--- src/rtl/lsu_pkg.sv ---
// Shared types, funct3 encodings and the alignment/legality check for the
// load/store unit.
package lsu_pkg;

  typedef enum logic [1:0] {
    IDLE      = 2'd0,
    LOAD_RESP = 2'd1,
    RMW_MERGE = 2'd2
  } lsu_state_e;

  localparam logic [2:0] F3_B  = 3'b000;
  localparam logic [2:0] F3_H  = 3'b001;
  localparam logic [2:0] F3_W  = 3'b010;
  localparam logic [2:0] F3_BU = 3'b100;
  localparam logic [2:0] F3_HU = 3'b101;

  // Unsigned variants exist only for loads, so they fault as stores.
  function automatic logic isMisaligned(input logic [2:0] funct3,
                                        input logic [1:0] addr_lo,
                                        input logic       write);
    logic bad;
    case (funct3)
      F3_B:    bad = 1'b0;
      F3_H:    bad = addr_lo[0];
      F3_W:    bad = (addr_lo != 2'b00);
      F3_BU:   bad = write;
      F3_HU:   bad = write | addr_lo[0];
      default: bad = 1'b1;
    endcase
    return bad;
  endfunction

endpackage

--- src/rtl/load_store_unit_if.sv ---
// Pipeline request/response and data-memory bus of the load/store unit.
// master = pipeline + memory side, slave = the load/store unit.
interface load_store_unit_if #(parameter int DATA_W = 32);
  logic              reqValid;
  logic              reqWrite;
  logic [2:0]        funct3;
  logic [DATA_W-1:0] reqAddr;
  logic [DATA_W-1:0] reqData;
  logic              stall;
  logic              respValid;
  logic [DATA_W-1:0] respData;
  logic              misaligned;
  logic              memRead;
  logic              memWrite;
  logic [DATA_W-1:0] memAddr;
  logic [DATA_W-1:0] memWriteData;
  logic [DATA_W-1:0] memReadData;

  modport master (
    output reqValid, reqWrite, funct3, reqAddr, reqData, memReadData,
    input  stall, respValid, respData, misaligned,
           memRead, memWrite, memAddr, memWriteData
  );

  modport slave (
    input  reqValid, reqWrite, funct3, reqAddr, reqData, memReadData,
    output stall, respValid, respData, misaligned,
           memRead, memWrite, memAddr, memWriteData
  );
endinterface

--- src/rtl/lsu_lane_align.sv ---
// Combinational lane logic: sub-word extract/extend for loads and
// byte/half merge into a read word for sub-word stores.
module lsu_lane_align
  import lsu_pkg::*;
(
  input  logic [31:0] word_i,
  input  logic [1:0]  offset_i,
  input  logic [2:0]  funct3_i,
  input  logic        half_i,
  input  logic [15:0] data_i,
  output logic [31:0] load_o,
  output logic [31:0] merge_o
);

  logic [7:0]  byte_lane;
  logic [15:0] half_lane;

  always_comb begin
    case (offset_i)
      2'd0:    byte_lane = word_i[7:0];
      2'd1:    byte_lane = word_i[15:8];
      2'd2:    byte_lane = word_i[23:16];
      default: byte_lane = word_i[31:24];
    endcase
    half_lane = offset_i[1] ? word_i[31:16] : word_i[15:0];

    case (funct3_i)
      F3_B:    load_o = {{24{byte_lane[7]}}, byte_lane};
      F3_H:    load_o = {{16{half_lane[15]}}, half_lane};
      F3_BU:   load_o = {24'd0, byte_lane};
      F3_HU:   load_o = {16'd0, half_lane};
      default: load_o = word_i;
    endcase

    merge_o = word_i;
    if (half_i) begin
      if (offset_i[1]) merge_o[31:16] = data_i;
      else             merge_o[15:0]  = data_i;
    end else begin
      case (offset_i)
        2'd0:    merge_o[7:0]   = data_i[7:0];
        2'd1:    merge_o[15:8]  = data_i[7:0];
        2'd2:    merge_o[23:16] = data_i[7:0];
        default: merge_o[31:24] = data_i[7:0];
      endcase
    end
  end

endmodule

--- src/rtl/load_store_unit.sv ---
// Memory-stage load/store unit: single-cycle sw, two-cycle loads and
// read-modify-write sub-word stores on a word-only data memory.
//
// state     | meaning
// IDLE      | accepting requests; sw and faults complete here
// LOAD_RESP | read data arriving; extend and register the response
// RMW_MERGE | read word arriving; write back with the sub-word replaced
module load_store_unit
  import lsu_pkg::*;
#(
  parameter int DATA_W = 32
) (
  input logic               clk,
  input logic               rst,
  load_store_unit_if.slave  bus
);

  lsu_state_e        state_q;
  logic [1:0]        off_q;
  logic [2:0]        f3_q;
  logic [15:0]       data_q;
  logic [DATA_W-3:0] word_addr_q;
  logic [DATA_W-1:0] resp_data_q;
  logic              resp_valid_q;
  logic              misaligned_q;

  logic        accept;
  logic        fault;
  logic        is_sw;
  logic [31:0] load_ext;
  logic [31:0] merged;

  assign accept = (state_q == IDLE) && bus.reqValid && !rst;
  assign fault  = isMisaligned(bus.funct3, bus.reqAddr[1:0], bus.reqWrite);
  assign is_sw  = bus.reqWrite && (bus.funct3 == F3_W);

  lsu_lane_align u_lane_align (
    .word_i   (bus.memReadData),
    .offset_i (off_q),
    .funct3_i (f3_q),
    .half_i   (f3_q[0]),
    .data_i   (data_q),
    .load_o   (load_ext),
    .merge_o  (merged)
  );

  // RMW write-back uses the latched address; the request bus may carry junk.
  always_comb begin
    bus.memRead      = 1'b0;
    bus.memWrite     = 1'b0;
    bus.memAddr      = {bus.reqAddr[DATA_W-1:2], 2'b00};
    bus.memWriteData = bus.reqData;
    if (state_q == RMW_MERGE && !rst) begin
      bus.memWrite     = 1'b1;
      bus.memAddr      = {word_addr_q, 2'b00};
      bus.memWriteData = merged;
    end else if (accept && !fault) begin
      bus.memWrite = is_sw;
      bus.memRead  = !is_sw;
    end
  end

  assign bus.stall      = (state_q != IDLE);
  assign bus.respValid  = resp_valid_q;
  assign bus.respData   = resp_data_q;
  assign bus.misaligned = misaligned_q;

  always_ff @(posedge clk or posedge rst) begin
    if (rst) begin
      state_q      <= IDLE;
      off_q        <= 2'd0;
      f3_q         <= 3'd0;
      data_q       <= 16'd0;
      word_addr_q  <= '0;
      resp_data_q  <= '0;
      resp_valid_q <= 1'b0;
      misaligned_q <= 1'b0;
    end else begin
      resp_valid_q <= 1'b0;
      misaligned_q <= 1'b0;
      case (state_q)
        IDLE: begin
          if (bus.reqValid) begin
            if (fault) begin
              misaligned_q <= 1'b1;
            end else if (!is_sw) begin
              off_q       <= bus.reqAddr[1:0];
              f3_q        <= bus.funct3;
              data_q      <= bus.reqData[15:0];
              word_addr_q <= bus.reqAddr[DATA_W-1:2];
              state_q     <= bus.reqWrite ? RMW_MERGE : LOAD_RESP;
            end
          end
        end
        LOAD_RESP: begin
          resp_data_q  <= load_ext;
          resp_valid_q <= 1'b1;
          state_q      <= IDLE;
        end
        default: state_q <= IDLE;
      endcase
    end
  end

endmodule

--- src/flat_wrapper.sv ---
// flat-port wrapper written by rule: the top's interface ports become plain ports
module load_store_unit_flat import lsu_pkg::*;
#(
  parameter int DATA_W = 32
)
  (clk, rst, bus_reqValid, bus_reqWrite, bus_funct3, bus_reqAddr, bus_reqData, bus_memReadData, bus_stall, bus_respValid, bus_respData, bus_misaligned, bus_memRead, bus_memWrite, bus_memAddr, bus_memWriteData);
  load_store_unit_if #(.DATA_W(DATA_W)) bus_i ();
  input logic clk;
  input logic rst;
  input wire logic [$bits(bus_i.reqValid)-1:0] bus_reqValid;
  input wire logic [$bits(bus_i.reqWrite)-1:0] bus_reqWrite;
  input wire logic [$bits(bus_i.funct3)-1:0] bus_funct3;
  input wire logic [$bits(bus_i.reqAddr)-1:0] bus_reqAddr;
  input wire logic [$bits(bus_i.reqData)-1:0] bus_reqData;
  input wire logic [$bits(bus_i.memReadData)-1:0] bus_memReadData;
  output wire logic [$bits(bus_i.stall)-1:0] bus_stall;
  output wire logic [$bits(bus_i.respValid)-1:0] bus_respValid;
  output wire logic [$bits(bus_i.respData)-1:0] bus_respData;
  output wire logic [$bits(bus_i.misaligned)-1:0] bus_misaligned;
  output wire logic [$bits(bus_i.memRead)-1:0] bus_memRead;
  output wire logic [$bits(bus_i.memWrite)-1:0] bus_memWrite;
  output wire logic [$bits(bus_i.memAddr)-1:0] bus_memAddr;
  output wire logic [$bits(bus_i.memWriteData)-1:0] bus_memWriteData;
  assign bus_i.reqValid = bus_reqValid;
  assign bus_i.reqWrite = bus_reqWrite;
  assign bus_i.funct3 = bus_funct3;
  assign bus_i.reqAddr = bus_reqAddr;
  assign bus_i.reqData = bus_reqData;
  assign bus_i.memReadData = bus_memReadData;
  assign bus_stall = bus_i.stall;
  assign bus_respValid = bus_i.respValid;
  assign bus_respData = bus_i.respData;
  assign bus_misaligned = bus_i.misaligned;
  assign bus_memRead = bus_i.memRead;
  assign bus_memWrite = bus_i.memWrite;
  assign bus_memAddr = bus_i.memAddr;
  assign bus_memWriteData = bus_i.memWriteData;
  load_store_unit #(.DATA_W(DATA_W)) u_core (.clk(clk), .rst(rst), .bus(bus_i));
endmodule
--- config.mk ---
export PLATFORM = ihp-sg13g2
export DESIGN_NAME = load_store_unit_flat
export DESIGN_NICKNAME = d
export VERILOG_FILES = /design/src/rtl/lsu_pkg.sv /design/src/rtl/load_store_unit_if.sv /design/src/rtl/lsu_lane_align.sv /design/src/rtl/load_store_unit.sv /design/src/flat_wrapper.sv
export SDC_FILE = /design/constraint.sdc
export NUM_CORES = 1
export LEC_CHECK = 0
export BUFFER_PORTS_ARGS = -buffer_cell sg13g2_buf_2
export CORE_MARGIN = 20
export CORE_UTILIZATION = 52
export CTS_CLUSTER_SIZE = 4
export DETAILED_ROUTE_END_ITERATION = 12
export GPL_TIMING_DRIVEN = 0
export PLACE_DENSITY = 0.9
export SETUP_SLACK_MARGIN = 0.05
export SLEW_MARGIN = 20
export SYNTH_ARGS = -nofsm -noshare
export SYNTH_HDL_FRONTEND = slang
export SYNTH_HIERARCHICAL = 1
export SYNTH_SLANG_ARGS = --single-unit
export TNS_END_PERCENT = 20
--- constraint.sdc ---
create_clock -name clk -period 2.9 [get_ports clk]
set_clock_uncertainty 0.15 [all_clocks]
set_input_delay 0.58 -clock clk [delete_from_list [all_inputs] [get_ports clk]]
set_output_delay 0.58 -clock clk [all_outputs]
set_load 0.02 [all_outputs]
## After elaboration in Yosys (flattened, before gate mapping)

Index checks and enable logic that the tools add are counted.

- Flip-flop bits (word level): 87
- Bits of input ports: 103
- Output and inout port bits: 101
- Word-level logic and storage cells: 68

- Equal/unequal tests: 14
- Muxes and demuxes: 26
- Bitwise operators: 3
- Reductions and logical operators: 17

Operators by type and width:

| kind | count |
|---|---|
| $pmux W32 S4 | 1 |
| $mux W32 | 3 |
| $mux W16 | 3 |
| $mux W8 | 4 |
| $pmux W8 S3 | 1 |
| $eq A3 B3 Y1 const B | 4 |
| $mux W2 | 5 |
| $mux W1 | 8 |
| $eq A3 B1 Y1 const B | 2 |
| $logic_not A3 Y1 | 2 |
| $ne A2 B2 Y1 const B | 3 |
| $logic_and A1 B1 Y1 | 5 |
| $pmux W1 S5 | 1 |
| $eq A2 B1 Y1 const B | 2 |
| $eq A2 B2 Y1 const B | 2 |
| $logic_not A2 Y1 | 2 |
| $reduce_and A4 Y1 | 1 |
| $reduce_bool A2 Y1 | 2 |
| $eq A3 B2 Y1 const B | 1 |
| $logic_not A1 Y1 | 3 |
| $reduce_and A3 Y1 | 1 |
| $reduce_or A3 Y1 | 1 |
| $not A1 Y1 | 2 |
| $or A1 B1 Y1 | 1 |

## Logic depth before layout (Yosys ltp)

Gate-level depths: netlist of the first run.

- Depth after elaboration: 6
- Depth in mapped cells: 7
- Depth with buffers taken out: 5

## Modules after synthesis

The synthesis of the first run kept the hierarchy.

Modules (own cells, without submodules):

| module | instances | cells an instance | area each (um2) | seq. area each (um2) |
|---|---|---|---|---|
| load_store_unit | 1 | 281 | 7468.1 | 4262.0 |
| lsu_lane_align | 1 | 204 | 2094.5 | 0.0 |

## Worst setup path before layout of the first run

No wires, ideal clock.

- Kind: input port to output port
- From: input port rst
- To: output port bus_memRead
- Arrival: 2.183 ns
- Required time: 2.170 ns
- Slack: -0.013 ns
- Cell stages on the path: 2
- Path buffers: 0
- Cell sequence: inv_1 and2_1

- Longest elaborated chain between the ends: 5
- Elaborated cells between the ends (all ways): 6
- Those cells by class: mux (2); reduce/logical (4)

RTL lines:

| item | RTL line | text |
|---|---|---|
| start: declaration | flat_wrapper.sv:9 | `input logic rst;` |
| $logic_not A1 Y1 * | load_store_unit.sv:33, load_store_unit.sv:53 |  |
| $logic_and A1 B1 Y1 | load_store_unit.sv:33 | `assign accept = (state_q == IDLE) && bus.reqValid && !rst;` |
| $logic_and A1 B1 Y1 | load_store_unit.sv:57 | `end else if (accept && !fault) begin` |
| $mux W1 | load_store_unit.sv:57 |  |
| $mux W1 * | load_store_unit.sv:53 | `if (state_q == RMW_MERGE && !rst) begin` |
| end: declaration | flat_wrapper.sv:20 | `output wire logic [$bits(bus_i.memRead)-1:0] bus_memRead;` |

Every way passes the cells marked *; elsewhere a longest branch is shown, timed or not.

## Worst setup path after layout of the first run

- From: input port rst
- To: output port bus_memWriteData[23]

- Longest elaborated chain between the ends: 3

RTL lines:

| item | RTL line | text |
|---|---|---|
| $logic_not A1 Y1 | load_store_unit.sv:53 |  |
| $logic_and A1 B1 Y1 | load_store_unit.sv:53 |  |
| $mux W32 | load_store_unit.sv:53 |  |
| end: declaration | flat_wrapper.sv:23 | `output wire logic [$bits(bus_i.memWriteData)-1:0] bus_memWriteData;` |

Every way passes these cells.

==> results of run 1 <==
==> metrics by stage <==
stage / power (mW) / area (sq um) / worst slack [ns]
after global routing: 4.53 / 12100 / 0.156
after detailed placement: 3.61 / 11700 / 0.264
after floorplan: 3.11 / 9570 / 0.679
final: 4.34 / 12100 / 0.264
after CTS: 4.36 / 12100 / 0.260
after global placement: 3.54 / 11400 / 0.395
==> sequential cells by signal, indices dropped and copies added, names as in the netlist <==
register	flops
u_core/bus.respData	32
u_core/off_q	2
u_core/state_q	2
u_core/f3_q	3
u_core/bus.misaligned	1
u_core/data_q	16
u_core/word_addr_q	30
u_core/bus.respValid	1
==> cell families after synthesis <==
logic type             synth area share
muxes                             0.308
and+or+nand+nor                  0.0949
DFF                               0.446
AOI/OAI and AO/OA                0.0860
buffers and inverters            0.0647
other                          0.000759
==> critical path, stage by stage <==
cell,delay (ns)
buf_2,0.07
nor3_1,0.08
buf_1,0.12
buf_1,0.23
buf_1,0.20
buf_1,0.28
mux2_1,0.23
buf_2,0.11
==> routing by layer <==
metal / global-route usage / up-vias / wire length [um]
Metal1: - / 2340 / -
Metal2: 0.276 / 2257 / 12700
Metal3: 0.172 / 249 / 11300
Metal4: 0.00471 / 2 / 1630
Metal5: 0 / - / 10
==> where the power goes <==
group	total, mW	internal [mW]	switching [mW]
Combinational	1.30	0.642	0.656
Clock	0.738	0.425	0.312
Sequential	2.31	2.15	0.160
Total	4.34	3.21	1.13
==> cell usage after synthesis (2+ instances only) <==
cell	instances	area, sq um
mux2_1	159	2880
buf_16	6	272
nor2b_2	2	25.4
nor2_1	20	145
nor3_1	2	18.1
a22oi_1	29	315
nand3_1	15	136
a21oi_1	3	27.2
or2_1	3	27.2
a21oi_2	2	29.0
o21ai_1	44	399
and2_1	6	54.4
mux2_2	3	59.9
nor2b_1	7	63.5
buf_8	3	70.8
inv_1	10	54.4
buf_2	6	54.4
a21o_1	3	38.1
nand2b_1	14	127
dfrbpq_1	87	4260
nand2_1	30	218
buf_1	21	152
==> how the worst min path moves through the flow <==
| stage | endpoint | slack (ns) | startpoint | cells after the start |
|---|---|---|---|---|
| final | u_core/bus.respData[30]$_DFFE_PP0P_ | 0.17 | u_core/bus.respData[30]$_DFFE_PP0P_ | 1 |
| after global routing | u_core/data_q[8]$_DFFE_PP0P_ | 0.18 | u_core/data_q[8]$_DFFE_PP0P_ | 1 |
| after CTS | u_core/bus.respData[26]$_DFFE_PP0P_ | 0.17 | u_core/bus.respData[26]$_DFFE_PP0P_ | 1 |
| after detailed placement | u_core/bus.respData[13]$_DFFE_PP0P_ | 0.16 | u_core/bus.respData[13]$_DFFE_PP0P_ | 1 |
| after global placement | u_core/word_addr_q[28]$_DFFE_PP0P_ | 0.16 | u_core/word_addr_q[28]$_DFFE_PP0P_ | 1 |
| after floorplan | u_core/f3_q[2]$_DFFE_PP0P_ | 0.15 | u_core/f3_q[2]$_DFFE_PP0P_ | 2 |
==> layout make-up <==
cell class	instances	area [sq um]
Fill cell	844	5760
Multi-Input combinational cell	350	4680
Inverter	10	56.2
Clock inverter	9	49.0
Sequential cell	87	4260
Tie cell	2	14.5
Buffer	37	564
Clock buffer	17	392
Timing Repair Buffer	244	2140
==> results_dict.tcl, run 1 <==
set metrics [dict create \
    final_common_cell "buf_2" \
    ir_drop_mv 7.15 \
    gr-total-overflow 0 \
    ys_seq_elements 87 \
    utilization 0.678 \
    cellPowerDensity_nw_per_um2 357 \
    grt_pass1_wl_mm 37.4 \
    ant_nets 0 \
    initial_core_util 0.534 \
    drc_errors 0 \
    grt_start_max_net_pins 17 \
    drt_pass1_iterations 5 \
    p_leak_nw 456 \
    die_y_um 176 \
    cp-start-kind "primary input" \
    cts_made_buffers 17 \
    die_area_sq_um 30800 \
    drv_cap 0 \
    synthToLayoutAreaGrowth_pct 27.0 \
    path_class "in -> out" \
    period_share 0.909 \
    hold_viol_final 0 \
    drt_iter0_drc 404 \
    track_usage 0.110 \
    reg2reg_from "u_core/off_q[0]$_DFFE_PP0P_" \
    crit_path_end_kind "output port" \
    drive_gt1_frac 0.324 \
    crit_arrival_ns 1.91 \
    gp_congestion 0.614 \
    slew_violations 0 \
    setup_viol 0 \
    rsz0062_at_grt "no" \
    failed_checks "fanout limit" \
    cts_root_buf "buf_4" \
    rr_endpoint "u_core/bus.respData[15]$_DFFE_PP0P_" \
    dp.cells 730 \
    insertion_delay_ns 0.33 \
    ctsResizeCount 0 \
    maxSlewHeadroom 0.854 \
    cts_setup_buffers 0 \
    diodes 0 \
    critPathLaunch "rst" \
    ys.flop_type "dfrbpq_1" \
    tritoncts "built" \
    ys_seq_area_frac 0.446 \
    antenna_found_initial 0 \
    ff2ff_path_depth 9 \
    syn-cell-area_sq_um 9560 \
    final_net_count 852 \
    dp_hpwl_mm 21.6 \
    port_buffers 201 \
    hold_buffers 0 \
    fmax_mhz 379 \
    hold_class "reg -> reg" \
    cts_htree_levels 4 \
    wl_per_cell_um 33.8 \
    worstPathRequired_ns 2.17 \
    endpoint "bus_memWriteData[23]" \
    cts_max_path_buffers 2 \
    via_per_inst 6.41 \
    ys_types 32 \
    drv_fanout 1 \
    yosys_warnings 5 \
    fin_setup_tns_ns 0 \
    status "finished with violations" \
    whs_ns 0.167 \
    clock-sinks 87 \
    period_needed_ns 2.64 \
    drt_wl_total_mm 25.6 \
    vias 4848 \
    grt_pass1_vias 4967 \
    tap_cells 0 \
    crit_fanout 8 \
    layout_common_cells "buf_2, mux2_1, dfrbpq_1" \
    core_sq_um 17900 \
    ios 204 \
    syn_inst 485 \
    reg2reg_setup_slack_ns 1.12 \
    final_cell_count_no_fill 756 \
    avgSynthCellArea_sq_um 19.7 \
    tightest_slew_ns 0.365 \
    die_w_um 176 \
    rows 35 \
    clkTransAtPathRegs_ns 0.03 \
]
Power figures use the tool's default switching activity.
==> run 2, diff against run 1 <==
Settings changed: ABC_AREA set to 1, CORE_UTILIZATION 52 to 54, PLACE_DENSITY 0.9 to 0.91.
==> run 2 against run 1 <==
The run still ends with fanout limit unresolved. First-iteration DRC count up 19%. Combinational power up 8%. Flip-flop and latch count unchanged. Total power up 13%. Global-route usage up 1.1 points. Routed wire length up 20%. Design area up 16%. Sequential share of layout area down 4.9 points. Critical endpoint is now bus_memWriteData[10]. Die area up 8.4%. Count of clock-buffer cells in the layout unchanged. Synthesized cell count up 48%.
==> results_dict.tcl, run 2 <==
set metrics [dict create \
    die_w_um 183 \
    drv_fanout 1 \
    status "finished with violations" \
    synth_commonest_cells "nand2_2, mux2_1, nand2_1" \
    syn_inst 717 \
    cts_made_buffers 17 \
    layout_common_cells "buf_2, nand2_2, mux2_1" \
    final_net_count 1103 \
    multiInputGateArea_sq_um 5640 \
    utilization 0.708 \
    avgSynthCellArea_sq_um 15.4 \
    wl_per_cell_um 30.5 \
    cts_htree_levels 4 \
    cellPowerDensity_nw_per_um2 347 \
    ios 204 \
    core_sq_um 19900 \
    cts_max_path_buffers 2 \
    drt_iter0_drc 482 \
    tritoncts "built" \
    tap_cells 0 \
    dp.cells 982 \
    whs_ns 0.139 \
    clkTransAtPathRegs_ns 0.03 \
    path_class "in -> out" \
    rows 37 \
    failed_checks "fanout limit" \
    port_buffers 201 \
    ys_seq_area_frac 0.387 \
    worstPathRequired_ns 2.17 \
    clock-sinks 87 \
    vias 6237 \
    via_per_inst 6.19 \
    yosys.cell_count.top_type "nand2_2" \
    tightest_slew_ns 0.496 \
    ir_drop_mv 15.4 \
    num-fill-cells 937 \
    ys_seq_elements 87 \
    ant_nets 0 \
    cp-start-kind "primary input" \
    crit_fanout 8 \
    yosys_warnings 5 \
    drive_gt1_frac 0.380 \
    final_cell_count_no_fill 1007 \
    seqCellArea_sq_um 4260 \
    syn-cell-area_sq_um 11000 \
    drt_pass1_iterations 5 \
    p_total_mw 4.90 \
    yosysTopAreaCellShare 0.387 \
    maxSlewHeadroom 0.802 \
    ys_types 21 \
    synthToLayoutAreaGrowth_pct 28.2 \
    crit_arrival_ns 2.01 \
    gr-total-overflow 0 \
    cts_root_buf "buf_8" \
    cts_setup_buffers 0 \
    setup_viol 0 \
    ys.flop_type "dfrbpq_1" \
    final_common_cell "buf_2" \
    crit_path_end_kind "output port" \
    die_y_um 183 \
    synthTopCellsByArea "dfrbpq_1, mux2_1, nand2_2" \
    drc_errors 0 \
    rsz0062_at_grt "no" \
    largest_register_ffs 32 \
    antenna_found_initial 0 \
    grt_pass1_wl_mm 45.2 \
    grt_pass1_vias 6223 \
    drv_cap 0 \
    gp_congestion 0.602 \
    dp_hpwl_mm 25.3 \
    fmax_mhz 365 \
    period_share 0.945 \
    hold_viol_final 0 \
    p_leak_nw 482 \
    insertion_delay_ns 0.29 \
    synth_top_area_cell "dfrbpq_1" \
    drt_wl_total_mm 30.7 \
    initial_core_util 0.553 \
    slew_violations 0 \
    period_needed_ns 2.74 \
    diodes 0 \
    die_area_sq_um 33400 \
    grt_start_max_net_pins 17 \
    hold_class "reg -> reg" \
    track_usage 0.121 \
]
run 2: cell types whose count changed after synthesis, sizes merged, moves of 15 or more:
cell | before | now
buf | 37 | 54
inv | 10 | 55
nand2 | 30 | 193
nand3 | 15 | 89
mux2 | 162 | 96
a21oi | 5 | 32
nand2b | 15 | 0
run 2: metrics by stage:
step | worst slack (ns) | instance area, sq um | setup TNS (ns)
finish | 0.160 | 14100 | 0
global route | 0.0608 | 14100 | 0
CTS | 0.0834 | 14100 | 0
detailed placement | -0.451 | 13300 | -15.89
global placement | -0.268 | 12800 | -12.17
floorplan | 0.299 | 11000 | 0
run 2: repair_timing:
| item | CTS | global route |
|---|---|---|
| endpoints found under the setup margin | 62 | 38 |
| gates resized for setup | 10 | 1 |
| hold buffers | 0 | 0 |
run 2: cell families after synthesis:
kind of cell,Yosys count,share of synthesized area
AOI/OAI and AO/OA,111,0.0958
other,1,0.000659
and+or+nand+nor,313,0.258
DFF,87,0.387
buffers and inverters,109,0.101
muxes,96,0.158
run 2: final timing paths:
path | start | depth (start not counted) | slack [ns] | end
max | rst | 11 | 0.16 | bus_memWriteData[10]
min | u_core/word_addr_q[22]$_DFFE_PP0P_ | 2 | 0.14 | u_core/word_addr_q[22]$_DFFE_PP0P_
max reg2reg | u_core/off_q[1]$_DFFE_PP0P_ | 14 | 0.92 | u_core/bus.respData[18]$_DFFE_PP0P_
min reg2reg | u_core/word_addr_q[22]$_DFFE_PP0P_ | 2 | 0.14 | u_core/word_addr_q[22]$_DFFE_PP0P_
max in group asynchronous | rst | 5 | 1.33 | u_core/word_addr_q[22]$_DFFE_PP0P_
min in group asynchronous | rst | 2 | 0.45 | u_core/word_addr_q[28]$_DFFE_PP0P_
run 2: layer usage:
| layer | track usage | wire, um |
|---|---|---|
| Metal5 | 0 | 4 |
| Metal3 | 0.191 | 13600 |
| Metal4 | 0.0139 | 2470 |
| Metal2 | 0.291 | 14600 |
run 2: area by class of cell:
type,instances,area share
Multi-Input combinational cell,520,0.399
Clock buffer,17,0.0531
Clock inverter,9,0.00347
Tie cell,2,0.00103
Inverter,55,0.0218
Timing Repair Buffer,263,0.163
Sequential cell,87,0.302
Buffer,54,0.0568
run 2: worst max-delay path: stages:
cell	delay [ns]
buf_2	0.08
inv_2	0.09
buf_2	0.13
buf_2	0.15
nand3_1	0.07
buf_2	0.12
buf_4	0.16
buf_4	0.13
buf_2	0.17
mux2_1	0.21
buf_2	0.11
run 2: power by group:
group,switching [mW],internal [mW]
registers,0.172,2.11
logic,0.802,0.594
clock network,0.390,0.834
==> run 3, diff against run 2 <==
--- a/config.mk
+++ b/config.mk
@@ -6,12 +6,11 @@
 export NUM_CORES = 1
 export LEC_CHECK = 0
-export ABC_AREA = 1
 export BUFFER_PORTS_ARGS = -buffer_cell sg13g2_buf_2
 export CORE_MARGIN = 20
-export CORE_UTILIZATION = 54
+export CORE_UTILIZATION = 52
 export CTS_CLUSTER_SIZE = 4
 export DETAILED_ROUTE_END_ITERATION = 12
 export GPL_TIMING_DRIVEN = 0
-export PLACE_DENSITY = 0.91
+export PLACE_DENSITY = 0.9
 export SETUP_SLACK_MARGIN = 0.05
 export SLEW_MARGIN = 20
--- a/constraint.sdc
+++ b/constraint.sdc
@@ -3,3 +3,3 @@
 set_input_delay 0.58 -clock clk [delete_from_list [all_inputs] [get_ports clk]]
 set_output_delay 0.58 -clock clk [all_outputs]
-set_load 0.02 [all_outputs]
+set_load 0.1 [all_outputs]
==> run 3 against run 2 <==
The run still ends with fanout limit unresolved. Non-clock buffer count down 33. Register-to-register slack better by 0.20 ns. Via count down 21%. Count of clock-buffer cells in the layout unchanged. Routed wire length down 17%. Fmax up 0.33%. Design area down 14%. Core utilization down 2.9 points. Sequential power about the same. Hold slack better by 0.028 ns. Sequential share of layout area up 4.8 points. Global-route usage down 1.1 points. Largest power group unchanged. Highest routed layer unchanged.
==> results_dict.tcl, run 3 (synthesized netlist as in run 1, its figures left out) <==
set metrics [dict create \
    p_seq_frac 0.448 \
    core_sq_um 17900 \
    wl_per_cell_um 33.8 \
    fin_ws_ns 0.169 \
    diodes 0 \
    failed_checks "fanout limit" \
    ant_nets 0 \
    rsz0062_at_grt "no" \
    fin_setup_tns_ns 0 \
    drt_wl_total_mm 25.6 \
    cpMaxStageDelayCell "buf_1" \
    final_net_count 855 \
    critPathMaxStageDelay_ns 0.28 \
    reg2reg_setup_slack_ns 1.12 \
    worstPathRequired_ns 2.17 \
    clkPwrFrac 0.143 \
    gp_congestion 0.614 \
    antenna_found_initial 0 \
    status "finished with violations" \
    slew_violations 0 \
    place_ws_ns 0.165 \
    via_per_inst 6.48 \
    p_leak_nw 455 \
    min_path_cells 1 \
    drc_errors 0 \
    vias 4916 \
    clock-sinks 87 \
    period_share 0.942 \
    gr-total-overflow 0 \
    crit_arrival_ns 2.00 \
    cpMostUsedCell "buf_1" \
    ff2ff_path_depth 9 \
    largest_register_ffs 32 \
    num-fill-cells 841 \
    intPower_mw 3.22 \
    initial_core_util 0.534 \
    crit_fanout 8 \
    maxSlewHeadroom 0.847 \
    fmax_mhz 366 \
    combPwrFrac 0.409 \
    rows 35 \
    die_area_sq_um 30800 \
    rr_endpoint "u_core/bus.respData[15]$_DFFE_PP0P_" \
    grt_pass1_wl_mm 37.4 \
    grt_pass1_vias 4967 \
    tap_cells 0 \
    drv_cap 0 \
    reg2reg_from "u_core/off_q[0]$_DFFE_PP0P_" \
    port_buffers 201 \
    setup_viol 0 \
    path_class "in -> out" \
    die_w_um 176 \
    path_cells "buf_2 > nor3_1 > buf_1 > buf_1 > buf_1 > buf_1 > mux2_1 > buf_2" \
    wl_metal2_mm 12.7 \
    cts_root_buf "buf_4" \
    final_common_cell "buf_2" \
    ios 204 \
    net-switching-power_mw 1.93 \
    layout_common_cells "buf_2, mux2_1, dfrbpq_1" \
    switching_share 0.374 \
    cellPowerDensity_nw_per_um2 423 \
    cts_htree_levels 4 \
    clkTransAtPathRegs_ns 0.03 \
    tritoncts "built" \
    wl_metal3_mm 11.3 \
    cts_max_path_buffers 2 \
    grt_start_max_net_pins 17 \
    ir_drop_mv 7.21 \
    hold_viol_final 0 \
    period_needed_ns 2.73 \
    drive_gt1_frac 0.324 \
    design_area_sq_um 12200 \
    die_y_um 176 \
    cts_made_buffers 17 \
    hold_buffers 0 \
    drt_iter0_drc 401 \
    tightest_slew_ns 0.384 \
    utilization 0.680 \
    drv_fanout 1 \
    hold_class "reg -> reg" \
    hold_end "u_core/bus.respData[30]$_DFFE_PP0P_" \
    insertion_delay_ns 0.33 \
    dp_hpwl_mm 21.6 \
    track_usage 0.110 \
    cp-start-kind "primary input" \
    synthToLayoutAreaGrowth_pct 27.3 \
    crit_path_end_kind "output port" \
    drt_pass1_iterations 5 \
    route.metal4.wl_mm 1.59 \
    place_area_sq_um 11700 \
    hold_path.startpoint "u_core/bus.respData[30]$_DFFE_PP0P_" \
]
run 3: changes by cell type in the layout (fill, tap and decap cells not counted), sizes merged, moves of 27 or more:
cell and delta:
nand2 -163, nand3 -74, mux2 +66, inv -45, buf -33, a21oi -27
run 3: metal layers:
layer / up-vias / part of all wire / global-route usage
Metal4: 8 / 0.062 / 0.00471
Metal5: - / 0.0012 / 0
Metal2: 2291 / 0.50 / 0.276
Metal1: 2345 / - / -
Metal3: 272 / 0.44 / 0.172
run 3: through the flow:
stage,std cells,hold WS (ns),power (mW)
after detailed placement,730,0.159,4.41
after global placement,687,0.159,4.34
final,759,0.167,5.15
after CTS,756,0.169,5.16
after global routing,759,0.176,5.33
after floorplan,486,0.146,3.92
run 3: critical path, delay by kind of cell:
kind	cells	cell delay, ns
buffers and inverters	6	1.10
multiplexers	1	0.23
AND/OR/NAND/NOR	1	0.08
run 3: final cells by class:
class                   count  area, sq um  area share
inverters                  10         56.2     0.00462
clock buffers              17          392      0.0322
repair buffers            247         2160       0.177
clock inverters             9         49.0     0.00402
multi-input cells         350         4680       0.384
flip-flops and latches     87         4260       0.350
tie cells                   2         14.5     0.00119
plain buffers              37          564      0.0464
run 3: power by group through the flow:
| stage | clock, mW | sequential, mW | combinational [mW] |
|---|---|---|---|
| finish | 0.737 | 2.31 | 2.10 |
| global route | 0.802 | 2.34 | 2.19 |
| CTS | 0.750 | 2.31 | 2.10 |
| detailed placement | 0 | 2.32 | 2.10 |
| global placement | 0 | 2.31 | 2.03 |
| floorplan | 0 | 3.02 | 0.896 |
run 3: what timing repair did:
| action | 4_1_cts | 5_1_grt |
|---|---|---|
| setup buffers | 0 | 3 |
| gates resized for setup | 0 | 0 |
| setup endpoints to repair | 0 | 1 |
run 3: worst max-delay path by stage:
stage	startpoint	to	slack (ns)	cells after the start
5_1_grt	rst	bus_memWriteData[9]	0.07	8
4_1_cts	rst	bus_memWriteData[7]	0.16	8
3_3_place_gp	rst	bus_memRead	0.28	4
3_5_place_dp	bus_reqWrite	bus_memRead	0.17	9
2_1_floorplan	rst	bus_memRead	0.45	2
6_report	rst	bus_memWriteData[23]	0.17	8
